===== src/rtl/clock_step_ctrl.sv =====
// Run/halt/single-step sequencer producing a synchronous CPU clock enable.
// Optional breakpoint support is enabled by defining CLK_CTRL_BRK_EN.
module clock_step_ctrl #(
  parameter int unsigned CNT_W = 16,
  parameter int unsigned DIV_W = 8
) (
  input  logic             clock,
  input  logic             reset,
  input  logic             cmd_valid,
  output logic             cmd_ready,
  input  logic [1:0]       cmd_op,
  input  logic [CNT_W-1:0] cmd_count,
  input  logic [DIV_W-1:0] cmd_div,
  output logic             cpu_clk_en,
  output logic             busy,
  output logic             done
`ifdef CLK_CTRL_BRK_EN
  ,
  input  logic             brk_hit,
  output logic             brk_flag
`endif
);

  localparam logic [1:0] OP_RUN  = 2'd1;
  localparam logic [1:0] OP_STEP = 2'd2;

  typedef enum logic [1:0] {
    S_HALT = 2'd0,
    S_RUN  = 2'd1,
    S_STEP = 2'd2
  } state_t;

  state_t           state;
  logic [DIV_W-1:0] dcnt;
  logic [DIV_W-1:0] div_q;
  logic [CNT_W-1:0] rem;
  logic             brk_c;
  logic             accept;
  logic             last_step;

`ifdef CLK_CTRL_BRK_EN
  assign brk_c = brk_hit;
`else
  assign brk_c = 1'b0;
`endif

  // A step in progress cannot be interrupted; a breakpoint also blocks commands.
  assign cmd_ready  = (state != S_STEP) && !brk_c;
  assign accept     = cmd_valid && cmd_ready;
  assign cpu_clk_en = (state != S_HALT) && (dcnt == div_q);
  assign busy       = (state != S_HALT);
  assign last_step  = (state == S_STEP) && cpu_clk_en && (rem == CNT_W'(1));

  always_ff @(posedge clock) begin
    if (reset) begin
      state <= S_HALT;
      dcnt  <= '0;
      div_q <= '0;
      rem   <= '0;
      done  <= 1'b0;
`ifdef CLK_CTRL_BRK_EN
      brk_flag <= 1'b0;
`endif
    end else begin
      done <= 1'b0;
      if (state != S_HALT) begin
        dcnt <= (dcnt == div_q) ? '0 : dcnt + DIV_W'(1);
      end
      // rem is at least 1 whenever STEP issues an enable
      if ((state == S_STEP) && cpu_clk_en) begin
        rem <= rem - CNT_W'(1);
      end

      if (brk_c && (state != S_HALT)) begin
        state <= S_HALT;
`ifdef CLK_CTRL_BRK_EN
        brk_flag <= 1'b1;
`endif
      end else if (accept) begin
`ifdef CLK_CTRL_BRK_EN
        brk_flag <= 1'b0;
`endif
        case (cmd_op)
          OP_RUN: begin
            state <= S_RUN;
            div_q <= cmd_div;
            dcnt  <= '0;
          end
          OP_STEP: begin
            div_q <= cmd_div;
            dcnt  <= '0;
            rem   <= cmd_count;
            if (cmd_count == '0) begin
              state <= S_HALT;
              done  <= 1'b1;
            end else begin
              state <= S_STEP;
            end
          end
          default: state <= S_HALT;
        endcase
      end else if (last_step) begin
        state <= S_HALT;
        done  <= 1'b1;
      end
    end
  end

endmodule


===== config.mk =====
export PLATFORM = ihp-sg13g2
export DESIGN_NAME = clock_step_ctrl
export DESIGN_NICKNAME = d
export VERILOG_FILES = /design/src/rtl/clock_step_ctrl.sv
export SDC_FILE = /design/constraint.sdc
export NUM_CORES = 1
export LEC_CHECK = 0
export BUFFER_PORTS_ARGS = -buffer_cell sg13g2_buf_4
export CAP_MARGIN = 20
export CORE_MARGIN = 20
export CORE_UTILIZATION = 57
export DETAILED_ROUTE_END_ITERATION = 6
export GPL_TIMING_DRIVEN = 0
export PLACE_DENSITY = 0.85
export REMOVE_ABC_BUFFERS = 1
export SYNTH_ARGS = -nofsm -noshare
export SYNTH_HDL_FRONTEND = slang
export SYNTH_SLANG_ARGS = --single-unit

===== constraint.sdc =====
create_clock -name clock -period 1.4 [get_ports clock]
set_input_delay 0.21 -clock clock [delete_from_list [all_inputs] [get_ports clock]]
set_output_delay 0.21 -clock clock [all_outputs]
set_load 0.02 [all_outputs]

==> metrics.md, run 1 <==
| Metric | Value |
|---|---|
| Clock buffer depth | 2 |
| Antenna Diode Count | 0 |
| Crit path kind | flop to flop |
| Global route overflow | 0 |
| Register area | 0.00172 mm² |
| Synth cell types | 27 |
| CTS clk-pin slew, worst paths | 40 ps |
| Routed WL | 7.15 mm |
| CTS buffer count | 9 |
| Initial core utilization | 60.6% |
| CP Max Fanout | 6 |
| Max_cap viols | 0 |
| RSZ-0062 raised after global routing | true |
| CP max stage cell | nor4_2 |
| Worst slew margin | a little over four fifths |
| Sequential area share after synthesis | 47.2% |
| Final nets | 336 |
| Period minus WS final | 1360 ps |
| I/O Buffers | 32 |
| Metal4 wire len | 361 µm |
| Final hold vios | 0 |
| Max frequency | roughly 730 MHz |
| Top sig layer | Metal4 |
| Number of global-route vias before repair | 1773 |
| I/O pin count | 33 |
| Setup TNS | 0 ps |
| CP Capture Type | flop |
| Top delay family on crit path | simple AND/OR/NAND/NOR gates |
| Post-Syn Instances | 220 |
| Status | finished clean |
| Tap cells | 0 |
| Critical Path RT | 1510 ps |
| First-pass GRT wire length | 10.9 mm |
| CP peak stage delay | ~280 ps |
| DP Worst Slack | -44.2 ps |
| Post-DRT Antenna Nets | 0 |
| Most frequent cells in the layout | 41 x buf_4, 35 x tiehi, 34 x dfrbpq_1 |
| TritonCTS clock tree | done |
| Vias | between 1500 and 2000 |
| Critical-path cell list | nor4_2, nand4_1, buf_2, nor4_1, and4_1, nor3_1 |
| DRC Markers | 0 |
| CTS sink cnt | 35 |
| Clk Tree Root Cell | buf_4 |
| Syn_area_per_cell | 16.5 µm² |
| Core Region | 0.00599 mm² |
| Tightest Hold Check Type | input port to flop |
| Metal2 wire length | 3.88 mm |
| Area Growth Syn to Fin | 27.9% |
| Worst Path Arrival | 1470 ps |
| P per Cell Area | 494 mW/mm² |
| Initial drt markers | 110 |
| Max-fanout violation count | 0 |
| Via density | 5.74 |
| Htree depth | 3 |
| Die W | 120 µm |
| Placed Cells | 291 |
| Mapped Area | 0.00363 mm² |
| Largest net degree at the start of global routing | 9 |
| Fillers | roughly 260 |
| Final setup violating endpoints | 0 |
| Pleak | 112 nW |
| Antenna violations before repair | 0 |
| Fin crit share | 97.4% |
| Peak VDD IR | 4.10 mV |
| Yosys warns | 1 |
| Multi-input gate area | 0.00185 mm² |
| Tightest Pin Transition | 389 ps |
| Row count | 20 |
| Crit start category | flop |
| Buf/Inv on CP | 1 |
| Non-filler cells in the finished layout | 310 |
| Clk Latency, worst-skew pair | 220 ps |
| Share of cells above drive strength 1 | 18.4% |
| Die height | 120 µm |
| Max-slew violations | 0 |
| GRT Resource Usage Total | a little over 7% |
| TritonRoute pass-1 iters | 4 |
| Wire length per cell | 23.1 µm |
| Die ar. | 0.0144 mm² |
| #FFs+latches synth | 35 |
| Final HPWL DP | 5.42 mm |
| GPL Wtd Cong | about 0.5 |
| Final Skew | 5.27 ps |
| Setup ws final | between 30 and 40 ps |
| Most common cell after layout, fill and taps aside | buf_4 |
| Metal3 wire len | 2.91 mm |
==> worst paths after layout <==
check / startpoint / endpoint / slack, ps / depth (start not counted)
worst max-delay path: rem[5]$_SDFF_PP0_ / rem[14]$_SDFF_PP0_ / 40 / 6
worst min-delay path: reset / state[0]$_SDFFE_PP0P_ / 130 / 2
worst max register to register: rem[5]$_SDFF_PP0_ / rem[14]$_SDFF_PP0_ / 40 / 6
worst min register to register: rem[10]$_SDFF_PP0_ / rem[10]$_SDFF_PP0_ / 340 / 2
==> worst reg2reg max path, stage by stage (launching register included) <==
cell	delay (ps)
dfrbpq_1	220
nor4_2	280
nand4_1	180
buf_2	150
nor4_1	170
and4_1	210
nor3_1	40
==> cell usage after synthesis <==
| library cell | number | share of area, % |
|---|---|---|
| nand3_1 | 7 | 1.7 |
| buf_2 | 1 | 0.25 |
| nor4_1 | 18 | 5.4 |
| tiehi | 1 | 0.20 |
| nor2b_1 | 1 | 0.25 |
| nor3_1 | 7 | 1.7 |
| inv_1 | 6 | 0.90 |
| a21o_1 | 2 | 0.70 |
| o21ai_1 | 20 | 5.0 |
| xnor2_1 | 24 | 9.6 |
| or2_1 | 6 | 1.5 |
| nor4_2 | 1 | 0.60 |
| nand2b_1 | 2 | 0.50 |
| mux2_1 | 8 | 4.0 |
| dfrbpq_1 | 35 | 47 |
| and2_1 | 10 | 2.5 |
| a21oi_1 | 15 | 3.7 |
| nand3b_1 | 1 | 0.35 |
| buf_1 | 11 | 2.2 |
| xor2_1 | 6 | 2.4 |
| nor2_1 | 16 | 3.2 |
| and4_1 | 2 | 0.80 |
| and3_1 | 1 | 0.35 |
| nand4_1 | 7 | 2.1 |
| nand2_1 | 10 | 2.0 |
| or4_1 | 1 | 0.40 |
| or3_1 | 1 | 0.35 |
==> report_power, final <==
group          internal, W  switching (W)
clock             0.000246       0.000241
combinational     0.000165       0.000191
sequential         0.00142      0.0000325
==> metrics by stage <==
step	hold WS [ps]	cell area, µm²	power (W)	util [%]
after floorplan	263	3790	0.00164	-
after global placement	309	4250	0.00174	71.0
after detailed placement	309	4380	0.00177	73.1
after CTS	125	4570	0.00226	76.3
after global routing	120	4640	0.00237	77.6
final	128	4640	0.00229	77.6
==> flip-flops by register name (all words and copies together) (netlist names) <==
signal	flops
dcnt	8
div_q	8
done	1
rem	16
state	2
==> cells by family (layout without fill, tap and decap cells) <==
| logic type | Yosys count | after routing | share of synthesized area (%) |
|---|---|---|---|
| simple gates | 91 | 91 | 23.8 |
| compound gates | 37 | 37 | 9.45 |
| flops | 35 | 35 | 47.2 |
| xor+xnor | 30 | 30 | 12.0 |
| buf+inv | 18 | 74 | 3.35 |
| mux | 8 | 8 | 4.00 |
| other cells | 1 | 35 | 0.200 |
==> metal layers <==
layer   track usage (%)  vias to the layer above
Metal1                -                      944
Metal2             18.7                      770
Metal3             10.7                       64
Metal4                0                        0
Metal5                0                        -
==> layout make-up <==
class | instances | share of cell area [%]
Multi-Input combinational cell | 166 | 39.8
Sequential cell | 35 | 37.0
Timing Repair Buffer | 54 | 13.7
Tie cell | 35 | 5.47
Clock buffer | 9 | 2.81
Inverter | 6 | 0.703
Clock inverter | 5 | 0.586
==> what timing repair did <==
item                                   4_1_cts  5_1_grt
hold buffers                                 0        0
setup buffers                                0        5
setup endpoints to repair                    6       30
gates resized for setup                      5        9
pin swaps                                    1        4
endpoints found under the hold margin        0        0
Note: power is estimated with default switching activity, not from simulation.
==> inputs of run 2 (changes only) <==
- RECOVER_POWER: unset -> 100
==> run 2 against run 1 <==
  * Clock skew is 0.63 ps higher
  * Critical path depth stayed put
  * Sequential cell count stayed put
  * Worst setup slack worse by 13 ps
  * Maximum frequency is 0.95% lower
  * Non-clock buffer count stayed put
  * Critical endpoint is now rem[15]$_SDFF_PP0_
  * Wire length is 0.48% higher
==> metrics.md, run 2 (same netlist as run 1, synthesis figures left out) <==
| Metric | Value |
|---|---|
| Status | finished clean |
| Max-fanout violation count | 0 |
| Initial core utilization | 60.6% |
| Max-slew violations | 0 |
| Metal2 wire length | approximately 4 mm |
| R2R depth | 6 |
| Tap cells | 0 |
| Final hold vios | 0 |
| CTS buffer count | 9 |
| Levels on crit path | 6 |
| Final Skew | about 6 ps |
| Row count | 20 |
| Placed inst area | 0.00438 mm² |
| Period minus WS final | 1380 ps |
| Vias | 1788 |
| Buf/Inv on CP | 1 |
| Critical Path RT | 1490 ps |
| Number of global-route vias before repair | 1773 |
| GRT Resource Usage Total | 7.07% |
| I/O Buffers | 32 |
| Crit path kind | flop to flop |
| TritonRoute pass-1 iters | 4 |
| Post-CTS Hold Buffers | 0 |
| Fin crit share | roughly 98% |
| Top delay family on crit path | simple AND/OR/NAND/NOR gates |
| Fillers | 258 |
| Wire length per cell | 23.2 µm |
| CP Max Fanout | 6 |
| RR Startpoint | rem[5]$_SDFF_PP0_ |
| Worst r2r dst | rem[15]$_SDFF_PP0_ |
| Peak VDD IR | 4.10 mV |
| Most common cell type on the critical path | nor4_2 |
| Largest net degree at the start of global routing | 9 |
| CTS clk-pin slew, worst paths | approximately 40 ps |
| Max_cap viols | 0 |
| Core Region | ~0.0060 mm² |
| Clock buffer depth | 2 |
| Share of cells above drive strength 1 | 17.7% |
| Placed Cells | 291 |
| Clk Latency, worst-skew pair | 220 ps |
| Worst Path Arrival | 1470 ps |
| Worst reg-to-reg setup slack | 20 ps |
| Top sig layer | Metal4 |
| CP Capture Type | flop |
| P per Cell Area | about 490 mW/mm² |
| Die W | 120 µm |
| Top Registers | rem: 16 flops, dcnt: 8 flops, div_q: 8 flops |
| CP peak stage delay | 280 ps |
| Post-DRT Antenna Nets | 0 |
| Most frequent cells in the layout | 39 x buf_4, 35 x tiehi, 34 x dfrbpq_1 |
| Metal3 wire len | 2.92 mm |
| Non-filler cells in the finished layout | 310 |
| Initial drt markers | 103 |
| Hold Slack | 128 ps |
| Most common cell after layout, fill and taps aside | buf_4 |
| Max frequency | 727 MHz |
| Htree depth | 3 |
| Final HPWL DP | 5.42 mm |
| Worst slew margin | ~84% |
| Die ar. | 0.0144 mm² |
| RSZ-0062 raised after global routing | true |
| Top reg by flops | rem |
| Global route overflow | 0 |
| Die height | 120 µm |
| Antenna Diode Count | 0 |
| Design Area, Final | between 0.004 and 0.005 mm² |
| Clk Tree Root Cell | buf_4 |
| CTS sink cnt | 35 |
| Worst Setup SP | rem[5]$_SDFF_PP0_ |
| Critical-path cell list | nor4_2, nand4_1, buf_2, nor4_2, a21o_1, nand3_1 |
| Final nets | 336 |
| Worst hold start | reset |
| Antenna violations before repair | 0 |
| Final setup violating endpoints | 0 |
| DRC Markers | 0 |
| Total power | roughly 0.0023 W |
| CP max stage cell | nor4_2 |
| TritonCTS clock tree | done |
| Tightest Hold Check Type | input port to flop |
| Max reg flops | 16 |
| GPL Wtd Cong | 0.507 |
| Pleak | 112 nW |
| Routed WL | 7.19 mm |
| Metal4 wire len | 340 µm |
| Crit start category | flop |
| I/O pin count | 33 |
| Tightest Pin Transition | between 300 and 400 ps |
| First-pass GRT wire length | 10.9 mm |
| Area Growth Syn to Fin | 27.5% |
| Via density | approximately 5.8 |
| CP endpoint | rem[15]$_SDFF_PP0_ |
run 2: cell types whose count changed in the layout (fill, tap and decap cells not counted):
| cell | delta |
|---|---|
| buf_1 | +2 |
| buf_4 | -2 |
run 2: what timing repair did:
item,in CTS,in global routing
setup buffers,0,5
cloned,0,0
setup endpoints to repair,6,30
pin swaps,1,4
resized for setup,5,9
run 2: layout make-up:
type	instances	area [µm²]	area share (%)
Tie cell	35	254	5.49
Timing Repair Buffer	54	622	13.4
Inverter	6	32.7	0.705
Sequential cell	35	1720	37.1
Multi-Input combinational cell	166	1850	39.9
Clock buffer	9	131	2.82
Clock inverter	5	27.2	0.588
run 2: how the worst min path moves through the flow:
stage	slack (ps)	end	depth (start not counted)
6_report	130	state[0]$_SDFFE_PP0P_	2
5_1_grt	120	state[0]$_SDFFE_PP0P_	2
4_1_cts	130	state[0]$_SDFFE_PP0P_	2
3_5_place_dp	310	rem[10]$_SDFF_PP0_	2
3_3_place_gp	310	rem[10]$_SDFF_PP0_	2
2_1_floorplan	260	done$_SDFF_PP0_	1
run 2: power breakdown:
group	switching, W	internal, W	total, W
combinational	0.000191	0.000164	0.000354
sequential	0.0000325	0.00142	0.00145
clock	0.000242	0.000246	0.000488
total	0.000466	0.00183	0.00229
run 2: through the flow:
step	TNS, ps	util (%)	setup WS, ps
2_1_floorplan	-4200	-	-392
3_3_place_gp	-15130	71.0	-923
3_5_place_dp	-53.6	73.1	-44.2
4_1_cts	0	76.3	2.33
5_1_grt	-217	77.3	-94.6
6_report	0	77.3	23.6
run 2: metal layers:
metal   global-route usage (%)  vias up
Metal1                       -      944
Metal2                    18.7      783
Metal3                    10.7       61
Metal4                       0        0
Metal5                       0        -
==> inputs of run 3 (changes only) <==
- CORE_ASPECT_RATIO: unset -> 2
- CORE_UTILIZATION: 57 -> 25
- PLACE_DENSITY: 0.85 -> 0.45
==> run 3 against run 2 <==
  * Cell count is 0.65% lower
  * Maximum frequency is 4.9% higher
  * Non-clock buffer count is 2 lower
  * Clock skew is 1.4 ps lower
  * Critical path depth stayed put
  * Highest routed layer unchanged
  * Critical endpoint is now rem[14]$_SDFF_PP0_
  * Power is 12% higher
  * Sequential share of layout area is 0.42 points lower
  * Sequential cell count stayed put
==> metrics.md, run 3 (same netlist as run 1, synthesis figures left out) <==
| Metric | Value |
|---|---|
| Status | finished clean |
| Post-DRT Antenna Nets | 0 |
| Core Region | 0.0141 mm² |
| Final design utilization | 33.1% |
| Worst Path Arrival | 1370 ps |
| Wire length per cell | 26.0 µm |
| Crit start category | flop |
| Worst r2r dst | rem[14]$_SDFF_PP0_ |
| Worst reg-to-reg setup slack | 90 ps |
| RR Startpoint | rem[5]$_SDFF_PP0_ |
| DRC Markers | 0 |
| Largest net degree at the start of global routing | 9 |
| Worst slew margin | between 80% and 90% |
| Routed WL | 8.02 mm |
| Max frequency | roughly 760 MHz |
| Final HPWL DP | 6.41 mm |
| Most common cell after layout, fill and taps aside | tiehi |
| P per Cell Area | 549 mW/mm² |
| TritonRoute pass-1 iters | 4 |
| Pleak | between 600 and 700 nW |
| Hold Path Sink | state[0]$_SDFFE_PP0P_ |
| Placed inst area | 0.00435 mm² |
| Number of global-route vias before repair | 1806 |
| Share of cells above drive strength 1 | 17.2% |
| Die height | 210 µm |
| Tightest Pin Transition | about 340 ps |
| Fin crit share | about 94% |
| Period minus WS final | 1310 ps |
| Max-slew violations | 0 |
| Buf/Inv on CP | 1 |
| Register area | 0.00172 mm² |
| Multi-input gate area | approximately 0.0018 mm² |
| Most frequent cells in the layout | 35 x tiehi, 34 x dfrbpq_1, 33 x buf_4 |
| Design Area, Final | 0.00468 mm² |
| Clk Latency, worst-skew pair | 170 ps |
| CP Max Fanout | 6 |
| Critical-path cell list | nor4_2, nand4_1, buf_1, nor4_1, and4_1, nor3_1 |
| Final Skew | between 4 and 5 ps |
| Crit path kind | flop to flop |
| CTS clk-pin slew, worst paths | around 30 ps |
| CTS sink cnt | 35 |
| Fillers | between 900 and 1000 |
| First-pass GRT wire length | 12.3 mm |
| Row count | 44 |
| Final setup violating endpoints | 0 |
| Final hold vios | 0 |
| CP peak stage delay | between 200 and 300 ps |
| RSZ-0062 raised after global routing | false |
| GR Util Metal3 | under 10% |
| Peak VDD IR | 3.25 mV |
| Metal2 usage in global routing | 12.6% |
| I/O pin count | 33 |
| TritonCTS clock tree | done |
| Top delay family on crit path | simple AND/OR/NAND/NOR gates |
| Final nets | 334 |
| Htree depth | 3 |
| Max-fanout violation count | 0 |
| Max reg flops | 16 |
| Initial drt markers | between 100 and 150 |
| Max_cap viols | 0 |
| Die ar. | about 0.026 mm² |
| GPL Wtd Cong | 0.501 |
| Global route overflow | 0 |
| I/O Buffers | 32 |
| CP Capture Type | flop |
| Top reg by flops | rem |
| Antenna violations before repair | 0 |
| Tightest Hold Check Type | input port to flop |
| GRT Resource Usage Total | 4.44% |
| Hold Crit Depth | 2 |
| Worst hold start | reset |
| GR Util Metal4 | 0.194% |
| Clk Tree Root Cell | buf_8 |
| Vias | 1734 |
| Antenna Diode Count | 0 |
| Tap cells | 0 |
| Clock buffer depth | 2 |
| CP max stage cell | nor4_2 |
| Via density | about 5.6 |
| Die W | around 130 µm |
| Top Registers | rem: 16 flops, dcnt: 8 flops, div_q: 8 flops |
| Area Growth Syn to Fin | 29.0% |
| R2R depth | 6 |
| Total power | ~0.0026 W |
| Critical Path RT | 1450 ps |
| Busiest grt layer | Metal2 |
| Initial core utilization | 25.7% |
| CTS buffer count | 9 |
run 3: cell types whose count changed in the layout (fill, tap and decap cells not counted), moves of 2 or more:
| cell | before | now |
|---|---|---|
| nor4_2 | 5 | 3 |
| nor4_1 | 14 | 16 |
| buf_1 | 17 | 13 |
| buf_8 | 0 | 9 |
| buf_4 | 39 | 33 |
run 3: worst max-delay path by stage:
stage	startpoint	endpoint	slack (ps)	cells past startpoint
after floorplan	state[0]$_SDFFE_PP0P_	state[1]$_SDFFE_PP0P_	-390	5
after global placement	state[0]$_SDFFE_PP0P_	state[1]$_SDFFE_PP0P_	-1110	5
after detailed placement	state[0]$_SDFFE_PP0P_	dcnt[7]$_SDFF_PP0_	-330	7
after CTS	dcnt[4]$_SDFF_PP0_	rem[12]$_SDFF_PP0_	20	7
after global routing	rem[5]$_SDFF_PP0_	rem[14]$_SDFF_PP0_	4	6
final	rem[5]$_SDFF_PP0_	rem[14]$_SDFF_PP0_	90	6
run 3: metrics by stage:
stage | TNS (ps) | cells | hold WS (ps) | setup WS [ps]
5_1_grt | 0 | 308 | 174 | 4.30
3_5_place_dp | -4960 | 288 | 319 | -326
4_1_cts | 0 | 308 | 178 | 16.5
3_3_place_gp | -20500 | 274 | 315 | -1110
6_report | 0 | 308 | 189 | 87.3
2_1_floorplan | -4200 | 242 | 263 | -392
run 3: layout make-up:
| cell class | instances | share of cell area (%) |
|---|---|---|
| flip-flops and latches | 35 | 36.7 |
| multi-input cells | 166 | 38.7 |
| repair buffers | 52 | 13.4 |
| clock buffers | 9 | 4.53 |
| tie cells | 35 | 5.42 |
| clock inverters | 5 | 0.581 |
| inverters | 6 | 0.697 |
run 3: timing repair:
item / in CTS / in global routing
setup buffers: 6 / 0
hold buffers: 0 / 0
resized for setup: 7 / 7
setup endpoints to repair: 31 / 14
pin swaps: 4 / 2
cloned: 0 / 0
run 3: routing by layer:
| layer | share of wire (%) | wire length (µm) |
|---|---|---|
| Metal2 | 60 | 4790 |
| Metal3 | 37 | 2930 |
| Metal4 | 3.7 | 295 |
| Metal5 | 0 | 0 |
run 3: report_power, final:
group | switching, W | internal, W
sequential | 0.0000313 | 0.00142
clock | 0.000296 | 0.000482
combinational | 0.000181 | 0.000162
total | 0.000508 | 0.00206
